$ cat config.mk
export PLATFORM = asap7
export DESIGN_NAME = fifo_write_arbiter
export DESIGN_NICKNAME = d
export VERILOG_FILES = /design/src/rtl/fifo_write_arbiter.sv
export SDC_FILE = /design/constraint.sdc
export NUM_CORES = 1
export LEC_CHECK = 0
export ABC_AREA = 1
export ABC_CLOCK_PERIOD_IN_PS = 210
export BUFFER_PORTS_ARGS = -buffer_cell BUFx2_ASAP7_75t_R
export CORE_UTILIZATION = 41
export CORNER = BC
export DETAILED_ROUTE_END_ITERATION = 8
export GPL_TIMING_DRIVEN = 0
export PLACE_DENSITY = 0.77
export SLEW_MARGIN = 20
export SYNTH_ARGS = -nofsm -noshare
export SYNTH_HDL_FRONTEND = slang
export SYNTH_SLANG_ARGS = --single-unit
$ cat constraint.sdc
# times in ps, capacitances in fF
create_clock -name clock -period 210 [get_ports clock]
set_input_delay 10.5 -clock clock [delete_from_list [all_inputs] [get_ports clock]]
set_output_delay 10.5 -clock clock [all_outputs]
set_load 2 [all_outputs]
$ cat src/rtl/fifo_write_arbiter.sv
// fifo_write_arbiter
//   Shares the write port of one FIFO among four requesters. Selection is
//   round-robin. A granted requester keeps the write side for up to MAX_BURST
//   words and then gives it up. There is always one idle cycle between grants.
//
// Ports
//   clock        system clock, all state updates on the rising edge
//   reset        synchronous, active-high
//   req[i]       requester i has a word on its req_data slice
//   req_data     requester i word on [i*DATA_WIDTH +: DATA_WIDTH]
//   grant        registered one-hot owner, zero when idle
//   ack          combinational one-hot, the owner's word is written this cycle
//   fifo_write   combinational FIFO write strobe
//   fifo_datain  owner's word while writing, otherwise zero
//   fifo_full    FIFO full flag, blocks writes while high
//   busy         registered, high while a grant is held
module fifo_write_arbiter #(
  parameter int DATA_WIDTH = 8,
  parameter int MAX_BURST  = 4
) (
  input  logic                      clock,
  input  logic                      reset,
  input  logic [3:0]                req,
  input  logic [4*DATA_WIDTH-1:0]   req_data,
  output logic [3:0]                grant,
  output logic [3:0]                ack,
  output logic                      fifo_write,
  output logic [DATA_WIDTH-1:0]     fifo_datain,
  input  logic                      fifo_full,
  output logic                      busy
);

  typedef enum logic {IDLE, GRANT} state_e;

  localparam logic [3:0] BURST_LAST = 4'(MAX_BURST);

  state_e      state_q, state_d;
  logic [3:0]  grant_q, grant_d;
  logic        busy_q,  busy_d;
  logic [3:0]  count_q, count_d;
  logic [1:0]  ptr_q,   ptr_d;
  logic [1:0]  owner_q, owner_d;
  logic        wr;
  logic        found;
  logic [1:0]  idx;

  // State register
  always_ff @(posedge clock) begin
    if (reset) begin
      state_q <= IDLE;
      grant_q <= '0;
      busy_q  <= 1'b0;
      count_q <= '0;
      ptr_q   <= '0;
      owner_q <= '0;
    end else begin
      state_q <= state_d;
      grant_q <= grant_d;
      busy_q  <= busy_d;
      count_q <= count_d;
      ptr_q   <= ptr_d;
      owner_q <= owner_d;
    end
  end

  // Output logic. The reset qualifier keeps a mid-burst reset from writing
  // in the cycle where reset is high but the registers still show GRANT.
  always_comb begin
    wr          = (state_q == GRANT) && req[owner_q] && !fifo_full && !reset;
    ack         = '0;
    fifo_write  = wr;
    fifo_datain = '0;
    if (wr) begin
      ack[owner_q] = 1'b1;
      fifo_datain  = req_data[int'(owner_q)*DATA_WIDTH +: DATA_WIDTH];
    end
  end

  // Next-state logic
  always_comb begin
    state_d = state_q;
    grant_d = grant_q;
    busy_d  = busy_q;
    count_d = count_q;
    ptr_d   = ptr_q;
    owner_d = owner_q;
    found   = 1'b0;
    idx     = '0;
    case (state_q)
      IDLE: begin
        // Scan upward from the pointer. The 2-bit index wraps modulo 4.
        for (int unsigned i = 0; i < 4; i++) begin
          idx = ptr_q + 2'(i);
          if (!found && req[idx]) begin
            found   = 1'b1;
            owner_d = idx;
          end
        end
        if (found) begin
          state_d = GRANT;
          grant_d = 4'b0001 << owner_d;
          busy_d  = 1'b1;
          count_d = '0;
        end
      end
      GRANT: begin
        if (wr) count_d = count_q + 4'd1;
        if (!req[owner_q] || (wr && (count_q + 4'd1 == BURST_LAST))) begin
          state_d = IDLE;
          grant_d = '0;
          busy_d  = 1'b0;
          ptr_d   = owner_q + 2'd1;
        end
      end
      default: state_d = IDLE;
    endcase
  end

  assign grant = grant_q;
  assign busy  = busy_q;

endmodule

==> results.md, run 1 <==
- Status: finished with violations
- Failing checks: setup timing
- Post-synthesis sequential element count: 14
- Largest net degree at the start of global routing: 11
- Die H: 9.373 um
- Cell family with most CP delay: simple AND/OR/NAND/NOR gates
- Gr usage total: 7.240%
- Crit. End Element: flop
- Largest family of logic cells by synthesized area: compound AO/OA/AOI/OAI gates
- Worst path max stage delay: 40 ps
- Share of cells above drive strength 1: 54.68%
- Number of fill cells: 269
- Synth warnings: 1
- Clk slew on worst S/H paths: 19 ps
- Post-DP HPWL: 380.2 um
- Setup ws final: -1.537 ps
- CTS sink count: 14
- I/O Pins: 57
- Syn Area/Cell: 0.1155 um^2
- CP Data Required Time: 234 ps
- Crit path top cell by count: NOR2x2
- Setup crit start kind: flop
- Leading cell types in the layout, fill and taps excluded: 51 x BUFx2, 31 x BUFx3, 22 x INVx1, 18 x AOI21x1, 16 x AO22x1
- M4 Track Usage GR: 1.970%
- Cells on worst reg2reg path: 11
- Residual DRC: 0
- Post-synthesis cell type count: 28
- Final Critical Period: 211.5 ps
- Grt ovf: 0
- Syn_nets: 232
- Nets: 318
- CTS tree: built
- Drt wl/cell: 1.536 um
- Initial Utilization: 41.64%
- Post-Syn Area: 22.29 um^2
- Die ar.: 87.85 um^2
- Number of global-route vias before repair: 1,925
- Max IR drop VDD: 5986 uV
- Pre-Repair DR Iteration Count: 3
- Num CTS Buffers: 3
- Worst-path maximum fanout: 6
- Cell count along the critical path: 11
- CTS max path bufs: 2
- H-tree depth reported by CTS: 1
- Worst setup path category: reg -> reg
- Die W: 9.373 um
- Xor/xnor share of the synthesized area: 2.224%
- Grt peak-use layer: M2
- R2r endpoint: count_q[3]
- Vias: 1,974
- Clk_skew: 2.129 ps
- Worst skew pair latency: 32 ps
- Ant diodes: 0
- Worst setup path startpoint: ptr_q[0]
- CP Buf/Inv Count: 3
- Clock root buffer: BUFx2
- RSZ-0062 raised after global routing: yes
- Critical path cell sequence: BUFx6f, INVx5, NOR2x1, NOR2x2, NOR2x2, NAND2x2, NAND2x1, INVx2, NOR2x2, OR3x1, AOI21x1
- Crit path to: count_q[3]
- Worst min path class: in -> reg
- Final Hold Vio Count: 0
- Core Box Area: 53.54 um^2
- M3 usage: 14.64%
- Final setup violation count: 13
- Max-Cap Viols: 0
- Rows: 27
- Slowest-stage cell, CP: DFFHQNx1
- Area Growth Syn to Fin: 45.00%
- Adder-cell share of the synthesized area: 0%
- Power Total: 0.0008862 W
- Sequential share of the synthesized area: 18.31%
- Complex-gate fraction of the synthesized area: 36.36%
- Worst R2R Start: ptr_q[0]
- Port Buf Inserts: 55
- WL M4: 39 um
- Arrival @ worst endpoint: 236 ps
- Post-Route WL: 510 um
- Achievable Freq: 4.727 GHz
- Commonest non-fill, non-tap cell in the layout: BUFx2
- Simple-Gate Fraction of Synth Area: 32.96%
- Cell Pwr Density: 27,420 nW/um^2
- Max-slew headroom: 87.00%
- Synthesized instance count: 193
- Flop-to-flop setup slack: -2 ps
- Final Slew Violations: 0
- GRT M2 Usage: 15.91%
- Initial DRC count: 28
- Wire length on M3: 247 um
- DR vias/cell: 5.946
- Crit share post-route: 100.7%
- DRT antenna net count: 0
- Global-route wire length before repair: 832 um
- Lkg Pwr: 21.89 nW
- GP Congestion: 0.5026
- Worst slew pin tran: 41.59 ps
- Place WS: -12.64 ps
- M2 WL: 191 um
## cell type report
cell class	instances	area, um^2	share of cell area (%)
repair buffers	81	6.838	21.15
multi-input cells	141	16.96	52.46
flip-flops and latches	14	4.097	12.67
inverters	29	1.429	4.420
plain buffers	9	1.094	3.383
clock buffers	4	0.3353	1.037
well taps	54	1.575	4.871
## report_power, final
part / internal, W / switching [W]
clock: 0.0000307 / 0.0000338
combinational: 0.000293 / 0.000374
sequential: 0.000142 / 0.0000131
total: 0.000466 / 0.000421
## synthesized netlist by cell type (all sizes together)
| master | number | area [um^2] |
|---|---|---|
| AOI211 | 2 | 0.3499 |
| NOR2 | 22 | 2.158 |
| NAND3 | 5 | 0.8019 |
| NOR3 | 4 | 0.6415 |
| AOI22 | 1 | 0.1458 |
| NAND2 | 23 | 2.420 |
| OA21 | 12 | 1.225 |
| DFFHQN | 14 | 4.082 |
| OR3 | 1 | 0.08748 |
| XNOR2 | 1 | 0.1604 |
| AO21 | 5 | 0.4374 |
| AND3 | 2 | 0.1750 |
| XOR2 | 2 | 0.3353 |
| OA211 | 3 | 0.3499 |
| INV | 29 | 1.341 |
| AO22 | 16 | 2.100 |
| OAI21 | 12 | 1.400 |
| AOI21 | 18 | 2.100 |
| AND2 | 11 | 0.9623 |
| AND4 | 1 | 0.1021 |
| BUF | 9 | 0.9185 |
## logic make-up (layout without fill, tap and decap cells)
family                    Yosys count  after routing
DFF                                14             14
and+or+nand+nor                    69             69
buffers and inverters              38            123
AOI/OAI and AO/OA                  69             69
xor gates and xnor gates            3              3
## how the worst min path moves through the flow
| stage | to | depth (start not counted) | start |
|---|---|---|---|
| 2_1_floorplan | ptr_q[1] | 2 | reset |
| 3_3_place_gp | grant[1] | 2 | reset |
| 3_5_place_dp | grant[3] | 2 | reset |
| 4_1_cts | grant[2] | 4 | reset |
| 5_1_grt | grant[2] | 4 | reset |
| 6_report | grant[2] | 4 | reset |
## stage by stage
stage / area, um^2 / hold WS [ps] / utilization [%] / setup TNS (ps) / instances
6_report: 32.32 / 11.06 / 60.38 / -8.533 / 332
5_1_grt: 32.32 / 11.19 / 60.38 / -120.2 / 332
4_1_cts: 31.06 / 10.47 / 58.01 / -4.616 / 326
3_5_place_dp: 27.88 / 30.88 / 52.07 / -172.2 / 302
3_3_place_gp: 27.88 / 30.67 / 52.07 / -134.6 / 302
2_1_floorplan: 22.29 / 27.63 / - / -0.3728 / 193
## worst min-delay path, stage by stage
cell and delay (ps):
BUFx2 10, BUFx2 17, AO21x1 13, AOI21x1 5
## what timing repair did
action / 4_1_cts / 5_1_grt
setup buffers: 18 / 5
endpoints found under the setup margin: 22 / 22
gates cloned: 0 / 1
gates resized for setup: 23 / 28
hold endpoints to repair: 5 / 0
hold buffers: 2 / 0
pin swaps: 21 / 5
## registers in the layout (all words and copies together) (netlist names)
signal	count
count_q	4
grant	4
owner_q	2
state_q	1
busy	1
ptr_q	2
## metal layers
layer,part of all wire [%],vias to the layer above
M2,37,1020
M7,0,-
M6,0,0
M1,-,812
M4,7.6,44
M5,6.1,0
M3,48,98
Note: power is estimated with default switching activity, not from simulation.
==> run 2: changes to the inputs <==
--- a/config.mk
+++ b/config.mk
@@ -13,6 +13,7 @@
 export DETAILED_ROUTE_END_ITERATION = 8
 export GPL_TIMING_DRIVEN = 0
 export PLACE_DENSITY = 0.77
+export SETUP_SLACK_MARGIN = 50.0
 export SLEW_MARGIN = 20
 export SYNTH_ARGS = -nofsm -noshare
 export SYNTH_HDL_FRONTEND = slang
==> run 2 against run 1 <==
  * The run still ends with setup timing unresolved
  * Clock power is 2% higher
  * Power grew 2.4%
  * Routed wire length grew 6.1%
  * Combinational power rose by 3%
  * Global-route usage up 0.11 points
  * Via count increased by 2.7%
==> results.md, run 2 (synthesized netlist as in run 1, its figures left out) <==
- Cells on worst reg2reg path: 11
- Final Slew Violations: 0
- CTS max path bufs: 2
- Core Box Area: 53.54 um^2
- Lkg Pwr: 22.75 nW
- Grt ovf: 0
- Gr usage total: 7.352%
- Nets: 322
- Area Growth Syn to Fin: 48.20%
- CTS sink count: 14
- Status: finished with violations
- Post-Route WL: 541 um
- Rows: 27
- Failing checks: setup timing
- Place WS: -11.15 ps
- Arrival @ worst endpoint: 237 ps
- Worst R2R Start: ptr_q[0]
- Leading cell types in the layout, fill and taps excluded: 51 x BUFx2, 30 x BUFx3, 22 x INVx1, 18 x AOI21x1, 16 x AO22x1
- Fin area: 33.04 um^2
- WL M4: 39 um
- Worst min path class: in -> reg
- Clk_skew: 2.507 ps
- Final Critical Period: 213.4 ps
- Fin util: 61.71%
- DR vias/cell: 6.033
- Num CTS Buffers: 3
- Largest net degree at the start of global routing: 11
- Initial DRC count: 33
- DRT antenna net count: 0
- RSZ-0062 raised after global routing: yes
- I/O Pins: 57
- CTS tree: built
- Port Buf Inserts: 55
- Hold Crit Depth: 3
- Number of fill cells: 255
- Crit share post-route: 101.6%
- Worst skew pair latency: 32 ps
- Max IR drop VDD: 5102 uV
- Max-slew headroom: 87.33%
- Die W: 9.373 um
- GP Congestion: 0.5540
- Final Hold Vio Count: 0
- Residual DRC: 0
- Clock root buffer: BUFx2
- Drt wl/cell: 1.610 um
- H-tree depth reported by CTS: 1
- Vias: 2,027
- Flop-to-flop setup slack: -3 ps
- Ant diodes: 0
- Number of global-route vias before repair: 2,037
- Worst slew pin tran: 40.53 ps
- Global-route wire length before repair: 844 um
- M2 WL: 187 um
- CP Data Required Time: 233 ps
- Setup TNS: -21.05 ps
- DP Area: 28.42 um^2
- Share of cells above drive strength 1: 55.32%
- Wire length on M3: 267 um
- Final setup violation count: 15
- Hold Path End: ptr_q[1]
- Setup crit start kind: flop
- Hold Crit Start: reset
- Setup ws final: -3.375 ps
- Worst setup path category: reg -> reg
- Die ar.: 87.85 um^2
- Initial Utilization: 41.64%
- Post-DP HPWL: 395.8 um
- Achievable Freq: 4.687 GHz
- Worst-path maximum fanout: 7
- Commonest non-fill, non-tap cell in the layout: BUFx2
- Cell Pwr Density: 27,470 nW/um^2
- Max-Cap Viols: 0
- Die H: 9.373 um
- Pre-Repair DR Iteration Count: 3
- Clk slew on worst S/H paths: 21 ps
- Crit. End Element: flop
- R2r endpoint: grant[2]
==> run 2: cell count changes in the layout (fill, tap and decap cells not counted), sizes merged <==
cell / before / now
BUF: 94 / 98
==> run 2: area by class of cell <==
class                      count  area, um^2  share of cell area (%)
buffer                         9       1.094                   3.310
clock buffer                   4      0.3353                   1.015
inverter                      29       1.443                   4.369
multi-input combinational    141       17.01                   51.50
sequential                    14       4.097                   12.40
tap                           54       1.575                   4.766
timing repair buffer          85       7.480                   22.64
==> run 2: worst max-delay path, stage by stage (launching register included) <==
cell and delay [ps]:
DFFHQNx1 40, BUFx6f 19, BUFx12f 15, XOR2x1 22
OAI21x1 12, NAND2x2 15, BUFx6f 18, NAND3x2 11
OAI21x1 11, AOI21x1 17, NAND3x1 11, AOI21x1 10
==> run 2: metal layers <==
layer	vias to the layer above	share of wire, %	track usage, %
M4	50	7.2	1.782
M1	820	-	-
M2	1040	35	14.45
M6	0	0	0
M3	117	49	16.04
M5	0	8.7	3.139
M7	-	0	0
==> run 2: through the flow <==
stage	std cells	hold WS [ps]	total power (W)
floorplan	193	27.63	0.0006353
global placement	302	30.50	0.0007061
detailed placement	302	31.03	0.0007094
CTS	331	6.020	0.0008831
global route	336	7.071	0.0009379
finish	336	6.096	0.0009077
==> run 2: timing repair <==
item,CTS,global route
endpoints found under the hold margin,5,0
cloned,1,0
setup endpoints to repair,27,27
setup buffers,21,5
pin swaps,19,11
gates resized for setup,45,5
hold buffers,3,0
==> run 2: power breakdown <==
group | switching (W) | leakage, nW | internal [W]
registers | 0.0000134 | 2.31 | 0.000142
clock network | 0.0000349 | 0.217 | 0.0000308
logic | 0.000380 | 20.2 | 0.000307
==> run 2: worst max path at each step <==
stage	from	to	slack (ps)	depth (start not counted)
2_1_floorplan	ptr_q[0]	grant[1]	-0.2	11
3_3_place_gp	ptr_q[0]	grant[3]	-10	11
3_5_place_dp	ptr_q[0]	grant[3]	-11	11
4_1_cts	ptr_q[0]	grant[2]	-2	11
5_1_grt	ptr_q[0]	grant[2]	-11	11
6_report	ptr_q[0]	grant[2]	-3	11
==> run 3: changes to the inputs <==
--- a/config.mk
+++ b/config.mk
@@ -6,7 +6,7 @@
 export NUM_CORES = 1
 export LEC_CHECK = 0
 export ABC_AREA = 1
-export ABC_CLOCK_PERIOD_IN_PS = 210
+export ABC_CLOCK_PERIOD_IN_PS = 180
 export BUFFER_PORTS_ARGS = -buffer_cell BUFx2_ASAP7_75t_R
 export CORE_UTILIZATION = 41
 export CORNER = BC
==> constraint.sdc (replaced) <==
# times in ps, capacitances in fF
create_clock -name clock -period 180 [get_ports clock]
set_input_delay 9 -clock clock [delete_from_list [all_inputs] [get_ports clock]]
set_output_delay 9 -clock clock [all_outputs]
set_load 2 [all_outputs]
==> run 3 against run 2 <==
  * The run still ends with setup timing unresolved
  * Die area stayed put
  * Count of clock-buffer cells in the layout stayed put
  * Combinational power is 15% higher
  * Via count is 4.5% lower
  * Sequential cell count stayed put
  * Fmax hardly changed
  * Setup slack worse by 30 ps
  * Worst hold slack worse by 0.68 ps
  * Clock power is 3% higher
  * First-iteration DRC count is 67% lower
  * Sequential power is 16% higher
==> results.md, run 3 (synthesized netlist as in run 1, its figures left out) <==
- Worst slew pin tran: 40.95 ps
- Max-Cap Viols: 0
- Vias: 1,935
- Number of global-route vias before repair: 1,954
- Num CTS Buffers: 3
- Failing checks: setup timing
- Die W: 9.373 um
- RSZ-0062 raised after global routing: yes
- Setup crit start kind: flop
- Clk slew on worst S/H paths: 19 ps
- Grt ovf: 0
- Share of cells above drive strength 1: 55.00%
- CP Data Required Time: 210 ps
- Max-slew headroom: 87.20%
- Critical path cell sequence: BUFx6f, BUFx12f, BUFx3, NOR2x1, OAI21x1, NAND2x1, NOR3x1, AOI21x1, AOI21x1, NAND3x1, AOI21x1
- Worst path max stage delay: 40 ps
- DRT antenna net count: 0
- Net Sw Power: 0.0004896 W
- DP Area: 28.59 um^2
- Leading cell types in the layout, fill and taps excluded: 52 x BUFx2, 30 x BUFx3, 22 x INVx1, 18 x AOI21x1, 16 x AO22x1
- Worst min path class: in -> reg
- Die ar.: 87.85 um^2
- Cell Pwr Density: 31,650 nW/um^2
- Final Hold Vio Count: 0
- Status: finished with violations
- Clk pwr share: 6.5%
- Worst-path maximum fanout: 6
- GP Congestion: 0.5399
- Initial Utilization: 41.64%
- Arrival @ worst endpoint: 243 ps
- Clk_skew: 2.685 ps
- Placed cell count: 302
- Gr usage total: 7.385%
- Max IR drop VDD: 6837 uV
- Post-Route WL: 505 um
- Cell family with most CP delay: simple AND/OR/NAND/NOR gates
- Place WS: -41.18 ps
- Switching portion of total power: 47.32%
- Die H: 9.373 um
- Global-route wire length before repair: 849 um
- Final Slew Violations: 0
- Worst skew pair latency: 31 ps
- Drt wl/cell: 1.512 um
- Post-DP HPWL: 378.8 um
- Sequential power share: 17.5%
- CTS max path bufs: 2
- Fin area: 32.69 um^2
- Combinational fraction of design power: 76.0%
- Nets: 320
- Rows: 27
- Worst setup path category: reg -> reg
- Power Total: 0.001035 W
- DR vias/cell: 5.793
- I/O Pins: 57
- Final setup violation count: 26
- CTS tree: built
- Achievable Freq: 4.685 GHz
- Ant diodes: 0
- CP Buf/Inv Count: 3
- Core Box Area: 53.54 um^2
- Port Buf Inserts: 55
- Largest net degree at the start of global routing: 11
- Final Critical Period: 213.5 ps
- Crit. End Element: flop
- Layout Cells excl Fill: 334
- Internal power: 0.0005449 W
- Clock root buffer: BUFx2
- Slowest-stage cell, CP: DFFHQNx1
- Lkg Pwr: 22.44 nW
- Number of fill cells: 276
- Crit path top cell by count: AOI21x1
- Commonest non-fill, non-tap cell in the layout: BUFx2
- CTS sink count: 14
- Setup ws final: -33.46 ps
- Hold slack: 5.420 ps
- Area Growth Syn to Fin: 46.63%
- Initial DRC count: 11
- Residual DRC: 0
- Crit share post-route: 118.6%
- Pre-Repair DR Iteration Count: 3
- H-tree depth reported by CTS: 1
-- run 3: worst register-to-register path, stage delays in order (launching register included) --
cell and delay (ps):
DFFHQNx1 40, BUFx6f 19, BUFx12f 15, BUFx3 15, NOR2x1 9, OAI21x1 8
NAND2x1 24, NOR3x1 25, AOI21x1 14, AOI21x1 16, NAND3x1 17, AOI21x1 9
-- run 3: power by group through the flow --
stage          Sequential [W]  Combinational, W  Clock (W)
2_1_floorplan        0.000186          0.000558          0
3_3_place_gp         0.000187          0.000640          0
3_5_place_dp         0.000187          0.000643          0
4_1_cts              0.000181          0.000774  0.0000679
5_1_grt              0.000182          0.000823  0.0000704
6_report             0.000181          0.000786  0.0000674
-- run 3: what timing repair did --
item / in CTS / in global routing
cloned: 1 / 0
pin swaps: 22 / 5
setup endpoints to repair: 27 / 27
setup buffers: 20 / 4
endpoints found under the hold margin: 5 / 0
hold buffers: 3 / 0
resized for setup: 43 / 0
-- run 3: final timing paths --
path,startpoint,to,slack (ps),cells past startpoint
setup / recovery,ptr_q[0],grant[2],-33,11
hold / removal,reset,ptr_q[1],5,3
setup reg to reg,ptr_q[0],grant[2],-33,11
hold reg to reg,grant[0],grant[0],45,2
-- run 3: cell type report --
type	count	area [um^2]	area share (%)
Tap cell	54	1.575	4.817
Buffer	9	1.094	3.345
Inverter	29	1.429	4.371
Multi-Input combinational cell	141	17.01	52.05
Clock buffer	4	0.2916	0.8921
Timing Repair Buffer	83	7.188	21.99
Sequential cell	14	4.097	12.53
-- run 3: metal layers --
| metal | vias to the layer above | track usage (%) | wire length (um) |
|---|---|---|---|
| M6 | 0 | 0 | 0 |
| M5 | 0 | 3.482 | 47 |
| M7 | - | 0 | 0 |
| M3 | 93 | 14.96 | 241 |
| M1 | 816 | - | - |
| M2 | 967 | 15.38 | 185 |
| M4 | 59 | 2.017 | 30 |
-- run 3: stage by stage --
step / util (%) / TNS [ps]
floorplan: - / -231.3
global placement: 53.40 / -472.1
detailed placement: 53.40 / -489.4
CTS: 60.40 / -554.6
global route: 61.06 / -762.1
finish: 61.06 / -598.0
